$ cat config.mk
export PLATFORM = asap7
export DESIGN_NAME = cordic_arbiter_flat
export DESIGN_NICKNAME = d
export VERILOG_FILES = /design/src/rtl/cordic_arbiter_if.sv /design/src/rtl/cordic_arbiter.sv /design/src/flat_wrapper.sv
export SDC_FILE = /design/constraint.sdc
export NUM_CORES = 1
export LEC_CHECK = 0
export BUFFER_PORTS_ARGS = -buffer_cell BUFx4_ASAP7_75t_R
export CAP_MARGIN = 20
export CORE_MARGIN = 1
export CORE_UTILIZATION = 25
export CORNER = WC
export DETAILED_ROUTE_END_ITERATION = 7
export GPL_TIMING_DRIVEN = 0
export PLACE_DENSITY = 0.5
export SLEW_MARGIN = 20
export SYNTH_ARGS = -nofsm -noshare
export SYNTH_HDL_FRONTEND = slang
export SYNTH_SLANG_ARGS = --single-unit
export TNS_END_PERCENT = 30
$ cat constraint.sdc
# times in ps, capacitances in fF
create_clock -name clock -period 400 [get_ports clock]
set_input_delay 20 -clock clock [delete_from_list [all_inputs] [get_ports clock]]
set_output_delay 20 -clock clock [all_outputs]
set_load 1 [all_outputs]
$ cat src/rtl/cordic_arbiter_if.sv
// -----------------------------------------------------------------------------
// cordic_arbiter_if
//   Bundles the requester-side and core-side signals of cordic_arbiter.
//
//   Requester side:
//     req_valid  [NUM_REQ]     per-requester request valid
//     req_rad    [NUM_REQ*32]  per-requester angle, slice i = [32*i +: 32]
//     req_ready  [NUM_REQ]     one-hot grant
//     rsp_valid  [NUM_REQ]     one-hot response strobe
//     rsp_sin    [16]          shared result sine
//     rsp_cos    [16]          shared result cosine
//   Core side:
//     cordic_rad [32]          angle to the core
//     cordic_vin               valid_in to the core
//     cordic_vout              valid_out from the core
//     cordic_s   [16]          sine from the core
//     cordic_c   [16]          cosine from the core
//
//   Modports:
//     slave  - the arbiter's view
//     master - the surrounding voices and core
// -----------------------------------------------------------------------------
interface cordic_arbiter_if #(
  parameter int NUM_REQ = 4
);
  logic [NUM_REQ-1:0]    req_valid;
  logic [NUM_REQ*32-1:0] req_rad;
  logic [NUM_REQ-1:0]    req_ready;
  logic [NUM_REQ-1:0]    rsp_valid;
  logic [15:0]           rsp_sin;
  logic [15:0]           rsp_cos;
  logic [31:0]           cordic_rad;
  logic                  cordic_vin;
  logic                  cordic_vout;
  logic [15:0]           cordic_s;
  logic [15:0]           cordic_c;

  modport slave (
    input  req_valid, req_rad, cordic_vout, cordic_s, cordic_c,
    output req_ready, rsp_valid, rsp_sin, rsp_cos, cordic_rad, cordic_vin
  );

  modport master (
    output req_valid, req_rad, cordic_vout, cordic_s, cordic_c,
    input  req_ready, rsp_valid, rsp_sin, rsp_cos, cordic_rad, cordic_vin
  );
endinterface

$ cat src/rtl/cordic_arbiter.sv
// -----------------------------------------------------------------------------
// cordic_arbiter
//   Shares one pipelined CORDIC sin/cos core between NUM_REQ phase requesters.
//   Round-robin grant, at most one issue per clock. The requester index rides
//   in a tag pipeline alongside the core so each result is steered back to the
//   requester that issued it.
//
//   Parameters:
//     NUM_REQ  number of requesters (2..16)
//     LATENCY  core latency, cordic_vin to cordic_vout, in clocks
//
//   Ports:
//     clock     system clock, rising edge
//     reset     asynchronous, active-low reset
//     bus       cordic_arbiter_if.slave (request, response and core signals)
//     busy      high while an issue or any tag stage is in flight
//     err_sync  sticky: core valid_out disagreed with the tag pipeline
//
//   Build option:
//     CORDIC_ARB_PRIO_EN  when defined, requester 0 has fixed highest priority
//                         and does not move the round-robin pointer; the
//                         others rotate among themselves.
// -----------------------------------------------------------------------------
module cordic_arbiter #(
  parameter int NUM_REQ = 4,
  parameter int LATENCY = 16
) (
  input  logic            clock,
  input  logic            reset,
  cordic_arbiter_if.slave bus,
  output logic            busy,
  output logic            err_sync
);

  localparam int IDX_W = $clog2(NUM_REQ);
  localparam int SUM_W = IDX_W + 1;

`ifdef CORDIC_ARB_PRIO_EN
  localparam bit PRIO_EN = 1'b1;
`else
  localparam bit PRIO_EN = 1'b0;
`endif

  logic [IDX_W-1:0]   ptr;
  logic [IDX_W-1:0]   ptr_next;
  logic               grant_found;
  logic [IDX_W-1:0]   grant_idx;
  logic [NUM_REQ-1:0] grant_vec;
  logic [SUM_W-1:0]   scan_sum;
  logic [IDX_W-1:0]   scan_idx;

  logic [IDX_W-1:0]   issue_idx;
  logic [LATENCY-1:0] tag_v;
  logic [IDX_W-1:0]   tag_idx [LATENCY];
  logic [NUM_REQ-1:0] rsp_onehot;

  // Grant scan: walk ptr, ptr+1, ... modulo NUM_REQ and take the first pending
  // requester. With priority enabled, requester 0 wins outright and is
  // skipped by the rotating scan.
  always_comb begin
    grant_found = 1'b0;
    grant_idx   = '0;
    scan_sum    = '0;
    scan_idx    = '0;
    if (PRIO_EN && bus.req_valid[0]) begin
      grant_found = 1'b1;
      grant_idx   = '0;
    end
    for (int k = 0; k < NUM_REQ; k++) begin
      scan_sum = {1'b0, ptr} + SUM_W'(k);
      if (scan_sum >= SUM_W'(NUM_REQ)) begin
        scan_sum = scan_sum - SUM_W'(NUM_REQ);
      end
      scan_idx = scan_sum[IDX_W-1:0];
      if (!grant_found && bus.req_valid[scan_idx] && !(PRIO_EN && scan_idx == '0)) begin
        grant_found = 1'b1;
        grant_idx   = scan_idx;
      end
    end
  end

  always_comb begin
    grant_vec = '0;
    if (grant_found) begin
      grant_vec[grant_idx] = 1'b1;
    end
  end

  // Grant is forced low while reset is held so no requester sees a phantom
  // handshake during reset.
  assign bus.req_ready = reset ? grant_vec : '0;

  // A priority grant to requester 0 leaves the rotation where it was.
  always_comb begin
    ptr_next = ptr;
    if (grant_found && !(PRIO_EN && grant_idx == '0)) begin
      ptr_next = (grant_idx == IDX_W'(NUM_REQ - 1)) ? '0 : grant_idx + 1'b1;
    end
  end

  // Issue register: angle and valid to the core, plus the index that starts
  // its journey down the tag pipeline.
  always_ff @(posedge clock or negedge reset) begin
    if (!reset) begin
      ptr            <= '0;
      bus.cordic_rad <= '0;
      bus.cordic_vin <= 1'b0;
      issue_idx      <= '0;
    end else begin
      ptr            <= ptr_next;
      bus.cordic_vin <= grant_found;
      issue_idx      <= grant_idx;
      if (grant_found) begin
        bus.cordic_rad <= bus.req_rad[{grant_idx, 5'b00000} +: 32];
      end
    end
  end

  // The core sees valid_in the cycle after the handshake and answers LATENCY
  // cycles later, so the tags are fed from the issue register rather than the
  // raw grant; that lines the last stage up with cordic_vout. Never stalls.
  always_ff @(posedge clock or negedge reset) begin
    if (!reset) begin
      tag_v <= '0;
      for (int i = 0; i < LATENCY; i++) begin
        tag_idx[i] <= '0;
      end
    end else begin
      tag_v[0]   <= bus.cordic_vin;
      tag_idx[0] <= issue_idx;
      for (int i = 1; i < LATENCY; i++) begin
        tag_v[i]   <= tag_v[i-1];
        tag_idx[i] <= tag_idx[i-1];
      end
    end
  end

  always_comb begin
    rsp_onehot = '0;
    rsp_onehot[tag_idx[LATENCY-1]] = 1'b1;
  end

  // Response steering and sync check. A result with no matching tag, or a tag
  // with no result, latches err_sync; a tag without a result is dropped.
  always_ff @(posedge clock or negedge reset) begin
    if (!reset) begin
      bus.rsp_valid <= '0;
      bus.rsp_sin   <= '0;
      bus.rsp_cos   <= '0;
      err_sync      <= 1'b0;
    end else begin
      if (tag_v[LATENCY-1] && bus.cordic_vout) begin
        bus.rsp_valid <= rsp_onehot;
        bus.rsp_sin   <= bus.cordic_s;
        bus.rsp_cos   <= bus.cordic_c;
      end else begin
        bus.rsp_valid <= '0;
      end
      if (tag_v[LATENCY-1] != bus.cordic_vout) begin
        err_sync <= 1'b1;
      end
    end
  end

  assign busy = (|tag_v) | bus.cordic_vin;

endmodule

$ cat src/flat_wrapper.sv
// flat-port wrapper written by rule: the top's interface ports become plain ports
module cordic_arbiter_flat 
#(
  parameter int NUM_REQ = 4,
  parameter int LATENCY = 16
)
  (clock, reset, busy, err_sync, bus_req_valid, bus_req_rad, bus_cordic_vout, bus_cordic_s, bus_cordic_c, bus_req_ready, bus_rsp_valid, bus_rsp_sin, bus_rsp_cos, bus_cordic_rad, bus_cordic_vin);
  cordic_arbiter_if #(.NUM_REQ(NUM_REQ)) bus_i ();
  input  logic clock;
  input  logic reset;
  output logic busy;
  output logic err_sync;
  input wire logic [$bits(bus_i.req_valid)-1:0] bus_req_valid;
  input wire logic [$bits(bus_i.req_rad)-1:0] bus_req_rad;
  input wire logic [$bits(bus_i.cordic_vout)-1:0] bus_cordic_vout;
  input wire logic [$bits(bus_i.cordic_s)-1:0] bus_cordic_s;
  input wire logic [$bits(bus_i.cordic_c)-1:0] bus_cordic_c;
  output wire logic [$bits(bus_i.req_ready)-1:0] bus_req_ready;
  output wire logic [$bits(bus_i.rsp_valid)-1:0] bus_rsp_valid;
  output wire logic [$bits(bus_i.rsp_sin)-1:0] bus_rsp_sin;
  output wire logic [$bits(bus_i.rsp_cos)-1:0] bus_rsp_cos;
  output wire logic [$bits(bus_i.cordic_rad)-1:0] bus_cordic_rad;
  output wire logic [$bits(bus_i.cordic_vin)-1:0] bus_cordic_vin;
  assign bus_i.req_valid = bus_req_valid;
  assign bus_i.req_rad = bus_req_rad;
  assign bus_i.cordic_vout = bus_cordic_vout;
  assign bus_i.cordic_s = bus_cordic_s;
  assign bus_i.cordic_c = bus_cordic_c;
  assign bus_req_ready = bus_i.req_ready;
  assign bus_rsp_valid = bus_i.rsp_valid;
  assign bus_rsp_sin = bus_i.rsp_sin;
  assign bus_rsp_cos = bus_i.rsp_cos;
  assign bus_cordic_rad = bus_i.cordic_rad;
  assign bus_cordic_vin = bus_i.cordic_vin;
  cordic_arbiter #(.NUM_REQ(NUM_REQ), .LATENCY(LATENCY)) u_core (.clock(clock), .reset(reset), .bus(bus_i), .busy(busy), .err_sync(err_sync));
endmodule
# == Word-level counts from Yosys, hierarchy flattened ==
# Index checks and enable logic that the tools add are counted.
# classes
mux,28
reduce_logical,10
bitwise_logic,1
n_shift,1
n_eq_ne,2
n_lt_le_gt_ge,12
add_sub_neg,8
# op_table
cell,n
$shiftx A128 B8 Y32,1
$lt A2 B3 Y1 const B,6
$mux W2,9
$reduce_or A16 Y1,1
$mux W4,3
$mux W1,10
$ge A3 B3 Y1 const B,3
$bmux W1 S2,4
$sub A2 B1 Y2 const B,4
$add A2 B2 Y3 const B,2
$logic_and A1 B1 Y1,6
$demux W1 S2,2
$ge A2 B1 Y1 const B,2
$add A2 B1 Y3 const B,1
$ge A2 B3 Y1 const B,1
$logic_not A1 Y1,3
$add A2 B1 Y2 const B,1
$eq A2 B2 Y1 const B,1
$ne A1 B1 Y1,1
$or A1 B1 Y1,1
# word_totals
wordCells,87
reg_bits,122
input_bits,167

# == Longest topological paths before layout ==
# logic_depth
ltp_word,20
depth_mapped,7
depth_no_buf,6

# == Worst setup path after synthesis ==
# Ideal clock, no wire load.
# synth_path
kind,register to register
start,register u_core.ptr[1]
end,"register, netlist name u_core.bus.cordic_rad[4]"
required_ps,365.7
stages_incl_launch_ff,8
setup_time_ps,34.3
path_slack_ps,-22.2
arrival_time_ps,387.8
n_path_buf,1
synth_period_minus_slack_ps,422.2
path_cell_list,DFFASRHQNx1 > INVx1 > AO221x1 > AO21x2 > INVx2 > BUFx3 > AO221x1 > AO22x2
# synth_via
elab_chain_len,15
word_cells_on_any_way,38
classes_between,7 x add/sub; 4 x order compare; 1 x shift; 20 x mux; 6 x reduce/logical
# synth_rtl
element,line_no,text
from (decl),cordic_arbiter.sv:44,logic [IDX_W-1:0] ptr;
from (signal assigned),cordic_arbiter.sv:110,ptr <= ptr_next;
branches (longest 15 deep; another with $add A2 B1 Y3),--,
# Several ways; the timed one is not identified. The select of a mux whose other input is x is not followed.
# A chain may end at the register's enable or synchronous reset.

# == Final worst setup path ==
# layout_path
start,register u_core.ptr[1]
end,output port bus_req_ready[0]
# layout_via
elab_chain_len,20
word_cells_on_any_way,44
classes_between,7 x add/sub; 6 x order compare; 24 x mux; 7 x reduce/logical
# layout_rtl
element,line_no,text
branches (longest 18 deep; another with $add A2 B1 Y3),--,
$mux W4 *,cordic_arbiter.sv:84,if (grant_found) begin
$mux W4 *,cordic_arbiter.sv:91,assign bus.req_ready = reset ? grant_vec : '0;
to (decl),flat_wrapper.sv:18,output wire logic [$bits(bus_i.req_ready)-1:0] bus_req_ready;
# Mark *: on every way between the ends. The select of a mux whose other input is x is not followed.

==> summary by stage <==
Run status
The run finished, with violations left. The final reports fail on negative setup slack.

STA
The clock arrives with about 7.9 ps of skew. Setup repair after global routing could not meet its margin everywhere. The hold violation count in the final report is 0. The final setup violation count is 38. For the pin with the worst max-slew slack, the measured transition is ~120 ps. The max-slew violation count is 0. For the final routed database, the setup TNS stands at -2281 ps. The fmax is roughly 2000 MHz.

The relative slew slack is between 60% and 70%. Setup slack on the critical path of the routed design comes to -111 ps. The final critical path takes up 128% of the cycle. The shortest clock period the worst path allows after layout is a little over 500 ps.

Setup path
The most critical setup path has its startpoint at u_core.ptr[1]. The critical path goes through BUFx3 -> OA211x2 -> OAI21x1 -> BUFx6f -> AND4x1 -> BUFx4f. The endpoint identified for the worst register-to-register timing path is u_core.bus.cordic_rad[18]. The type of element capturing the critical path is an output pin.

The worst setup path is launched from a flip-flop. The required time reported for the critical path endpoint is between 300 and 400 ps. The number of buffers and inverters on the critical path is 3.

The critical path crosses 6 cells after its start point. The critical-path cell with the highest stage delay is DFFASRHQNx1. The data arrival time of the critical path is about 490 ps.

The startpoint identified for the worst register-to-register timing path is u_core.ptr[1]. The capturing instance or port of the critical path is bus_req_ready[0]. The number of cell instances on the worst register-to-register path is 8. The setup check on the worst reg-to-reg path leaves a slack of -73 ps. Of all nets on the critical path, the largest fanout is 5.

The type of the worst setup path is reg2out. The largest single stage delay on the critical path is approximately 110 ps. The cell class contributing the biggest share of worst-path delay is buffers and inverters.

Floorplanning
The vertical die dimension is between 20 and 25 um. For this design the top-level I/O count stands at about 240. The total area inside the core boundary comes to approximately 340 um2. The effective utilization at floorplan is 25.3%. The floorplan step set the die width to slightly above 20 um. The floorplan step defined a die boundary enclosing around 420 um2. In this run the core area contains 68 standard-cell rows.

Clock tree
The number of buffers added by the clock tree synthesis step is 17. CTS saw roughly 120 sinks. TritonCTS built the clock tree. The clock slew at the register clock pins of the worst setup and hold paths is 21 ps. The number of levels in the clock H-tree is 4.

Counting along the longest clock path gives a buffer depth of 2. The later pin in the worst-skew pair is clocked with a latency of approximately 120 ps. The buffer type at the clock tree root is BUFx4.

GRT
The overall fraction of global-route tracks in use is under 10%. The residual overflow from global routing is 0. The first global-routing pass estimated just over 4000 um of wire.

The via count of the first global-routing pass came to 7665. Entering global routing, the biggest net connects 58 pins.

Power
The power density over the cells is about 9000 nW/um2. Summed over all cells, the static leakage comes to 1520 nW. The highest ir drop seen on vdd is about 3.1 mV.

Final layout
Compared with the post-synthesis result, the final layout area differs by 70.1%. The number of antenna diodes in the final layout is 0. The share of the core filled with cells is between 40% and 50%. The fraction of layout cells with a size suffix above 1 is between 50% and 60%. The final layout contains between 1000 and 1500 nets.

Logic synthesis
Synthesis handed over a netlist of about 560 instances. Ranked by instance count, the synthesized netlist is headed by 127 x INVx1, 122 x DFFASRHQNx1, 67 x AO221x1, 36 x AO21x1, 36 x BUFx2. After synthesis, the share of flip-flops with an asynchronous set or reset is 100%. A synthesized cell averages around 0.15 um2.

Summing every instance area after synthesis gives 85.5 um2. After synthesis, the netlist uses 27 different library cells. DFFASRHQNx1 takes more of the synthesized area than any other cell.

The register bit total from synthesis is ~120. After synthesis, flip-flops and latches occupy between 50% and 60% of the total area. For this run, the number of Yosys warnings is 1. The top-area cell type share of the netlist area is a little over half. INVx1 is the most common cell in the netlist. The predominant post-synthesis flop cell is DFFASRHQNx1. By area the synthesized netlist is led by DFFASRHQNx1 54%, AO221x1 11%, INVx1 6.5%, AO22x2 4.6%, OA211x2 4.5%.

Routing
The detailed-route wire length per cell is approximately 2.0 um. For this run, design rule violations remaining after detail routing come to 0. The M3 routed wirelength is ~1200 um. After the first detailed-routing iteration, the DRC count stood at 281. The detailed router placed about 8000 vias in this run. The first-pass detailed-route iteration total is 4. The per-cell via count in the routed design is between 6 and 7. The post-detailed-route count of antenna-violating nets is 0. The detailed-routing wirelength on M2 is around 1000 um. Wires add up to between 2000 and 3000 um. The length of routed M4 wiring is 358 um.

Placement
The number of buffer cells added on primary ports is 240. The total half-perimeter wirelength after legalization and detailed placement is just under 2000 um. The global placer's final weighted congestion is between 0.5 and 0.6. The worst setup slack after placement is -73.6 ps.

Job
The max-capacitance violation count is 0.

Worst hold path
The min-delay analysis places its worst path in the category in2reg. The startpoint identified for the worst hold timing path is bus_cordic_vout.
## per-stage QoR
stage | hold slack, ps | std cells | instance area [um2] | total power, mW
after global placement | 67.7 | 1053 | 119 | 0.927
after detailed placement | 24.4 | 1055 | 120 | 0.929
after floorplan | -8.25 | 677 | 90.9 | 0.736
after CTS | -1.87 | 1323 | 143 | 1.31
after global routing | 0.682 | 1345 | 145 | 1.36
final | 3.56 | 1345 | 145 | 1.31
## flip-flops by register name (all words and copies together), names as in the netlist
name and cells:
u_core.bus.rsp_cos 16, u_core.tag_v 16, u_core.err_sync 1, u_core.bus.cordic_vin 1, u_core.bus.rsp_sin 16, u_core.issue_idx 2, u_core.bus.rsp_valid 4, u_core.bus.cordic_rad 32
u_core.tag_idx 32, u_core.ptr 2
## power by group
group | leakage (nW) | internal, mW | total (mW) | switching (mW)
Clock | 106 | 0.196 | 0.315 | 0.119
Sequential | 308 | 0.390 | 0.418 | 0.0284
Combinational | 1110 | 0.334 | 0.579 | 0.244
Total | 1520 | 0.919 | 1.31 | 0.392
## logic make-up (layout without fill, tap and decap cells)
logic type,Yosys count,after routing,synth area share [%]
AO/OA/AOI/OAI,180,180,26.5
XOR/XNOR,1,1,0.188
buffers and inverters,173,705,10.9
flip-flops,122,122,54.1
other,1,122,0.0512
AND/OR/NAND/NOR,79,79,8.21
## layout make-up
type / instances / area [um2]
Clock inverter: 7 / 0.612
Tie cell: 122 / 5.34
Tap cell: 136 / 3.97
Multi-Input combinational cell: 260 / 29.9
Buffer: 43 / 4.10
Sequential cell: 122 / 46.2
Clock buffer: 25 / 4.71
Timing Repair Buffer: 500 / 44.8
Fill cell: 1698 / 193
Inverter: 130 / 5.80
## worst min-delay path: stages
cell    delay, ps
BUFx2          23
BUFx2          38
OR2x2          38
AO21x1         29
## placed cells by master (no fill, tap or decap), types with 4 or more instances in the layout
master,Yosys,final
INVx1,127,126
OA21x2,7,7
BUFx4,0,235
BUFx3,3,9
TIEHIx1,1,122
AND4x1,5,5
OA211x2,33,33
AND3x1,32,32
DFFASRHQNx1,122,122
NAND2x1,4,4
AO22x1,6,5
BUFx10,0,21
BUFx6f,3,12
AO221x1,67,66
BUFx2,36,279
BUFx4f,0,6
AND2x2,33,33
INVx4,1,6
AO22x2,27,28
AO21x1,36,36
## layer usage
layer  vias up  global-route usage (%)  share of wire (%)
M1        3089                       -                  -
M7           -                       0                  0
M6           0                       0                  0
M3         496                    14.9                 46
M2        4453                    17.4                 38
M4         102                    4.72                 13
M5           0                    1.71                3.1
## how the worst min path moves through the flow
stage / endpoint / slack, ps / cells after the start
6_report: u_core.err_sync / 4 / 4
5_1_grt: u_core.err_sync / 0.7 / 4
4_1_cts: u_core.bus.cordic_rad[13] / -2 / 4
3_5_place_dp: u_core.bus.rsp_cos[3] / 24 / 1
3_3_place_gp: u_core.tag_idx[30] / 68 / 1
2_1_floorplan: u_core.bus.cordic_rad[0] / -8 / 0
## timing repair
action	in CTS	in global routing
endpoints found under the hold margin	192	15
endpoints found under the setup margin	39	38
setup buffers	14	4
gates resized for setup	24	16
gates cloned	1	0
pin swaps	10	3
hold buffers	221	19
Power figures use the tool's default switching activity.
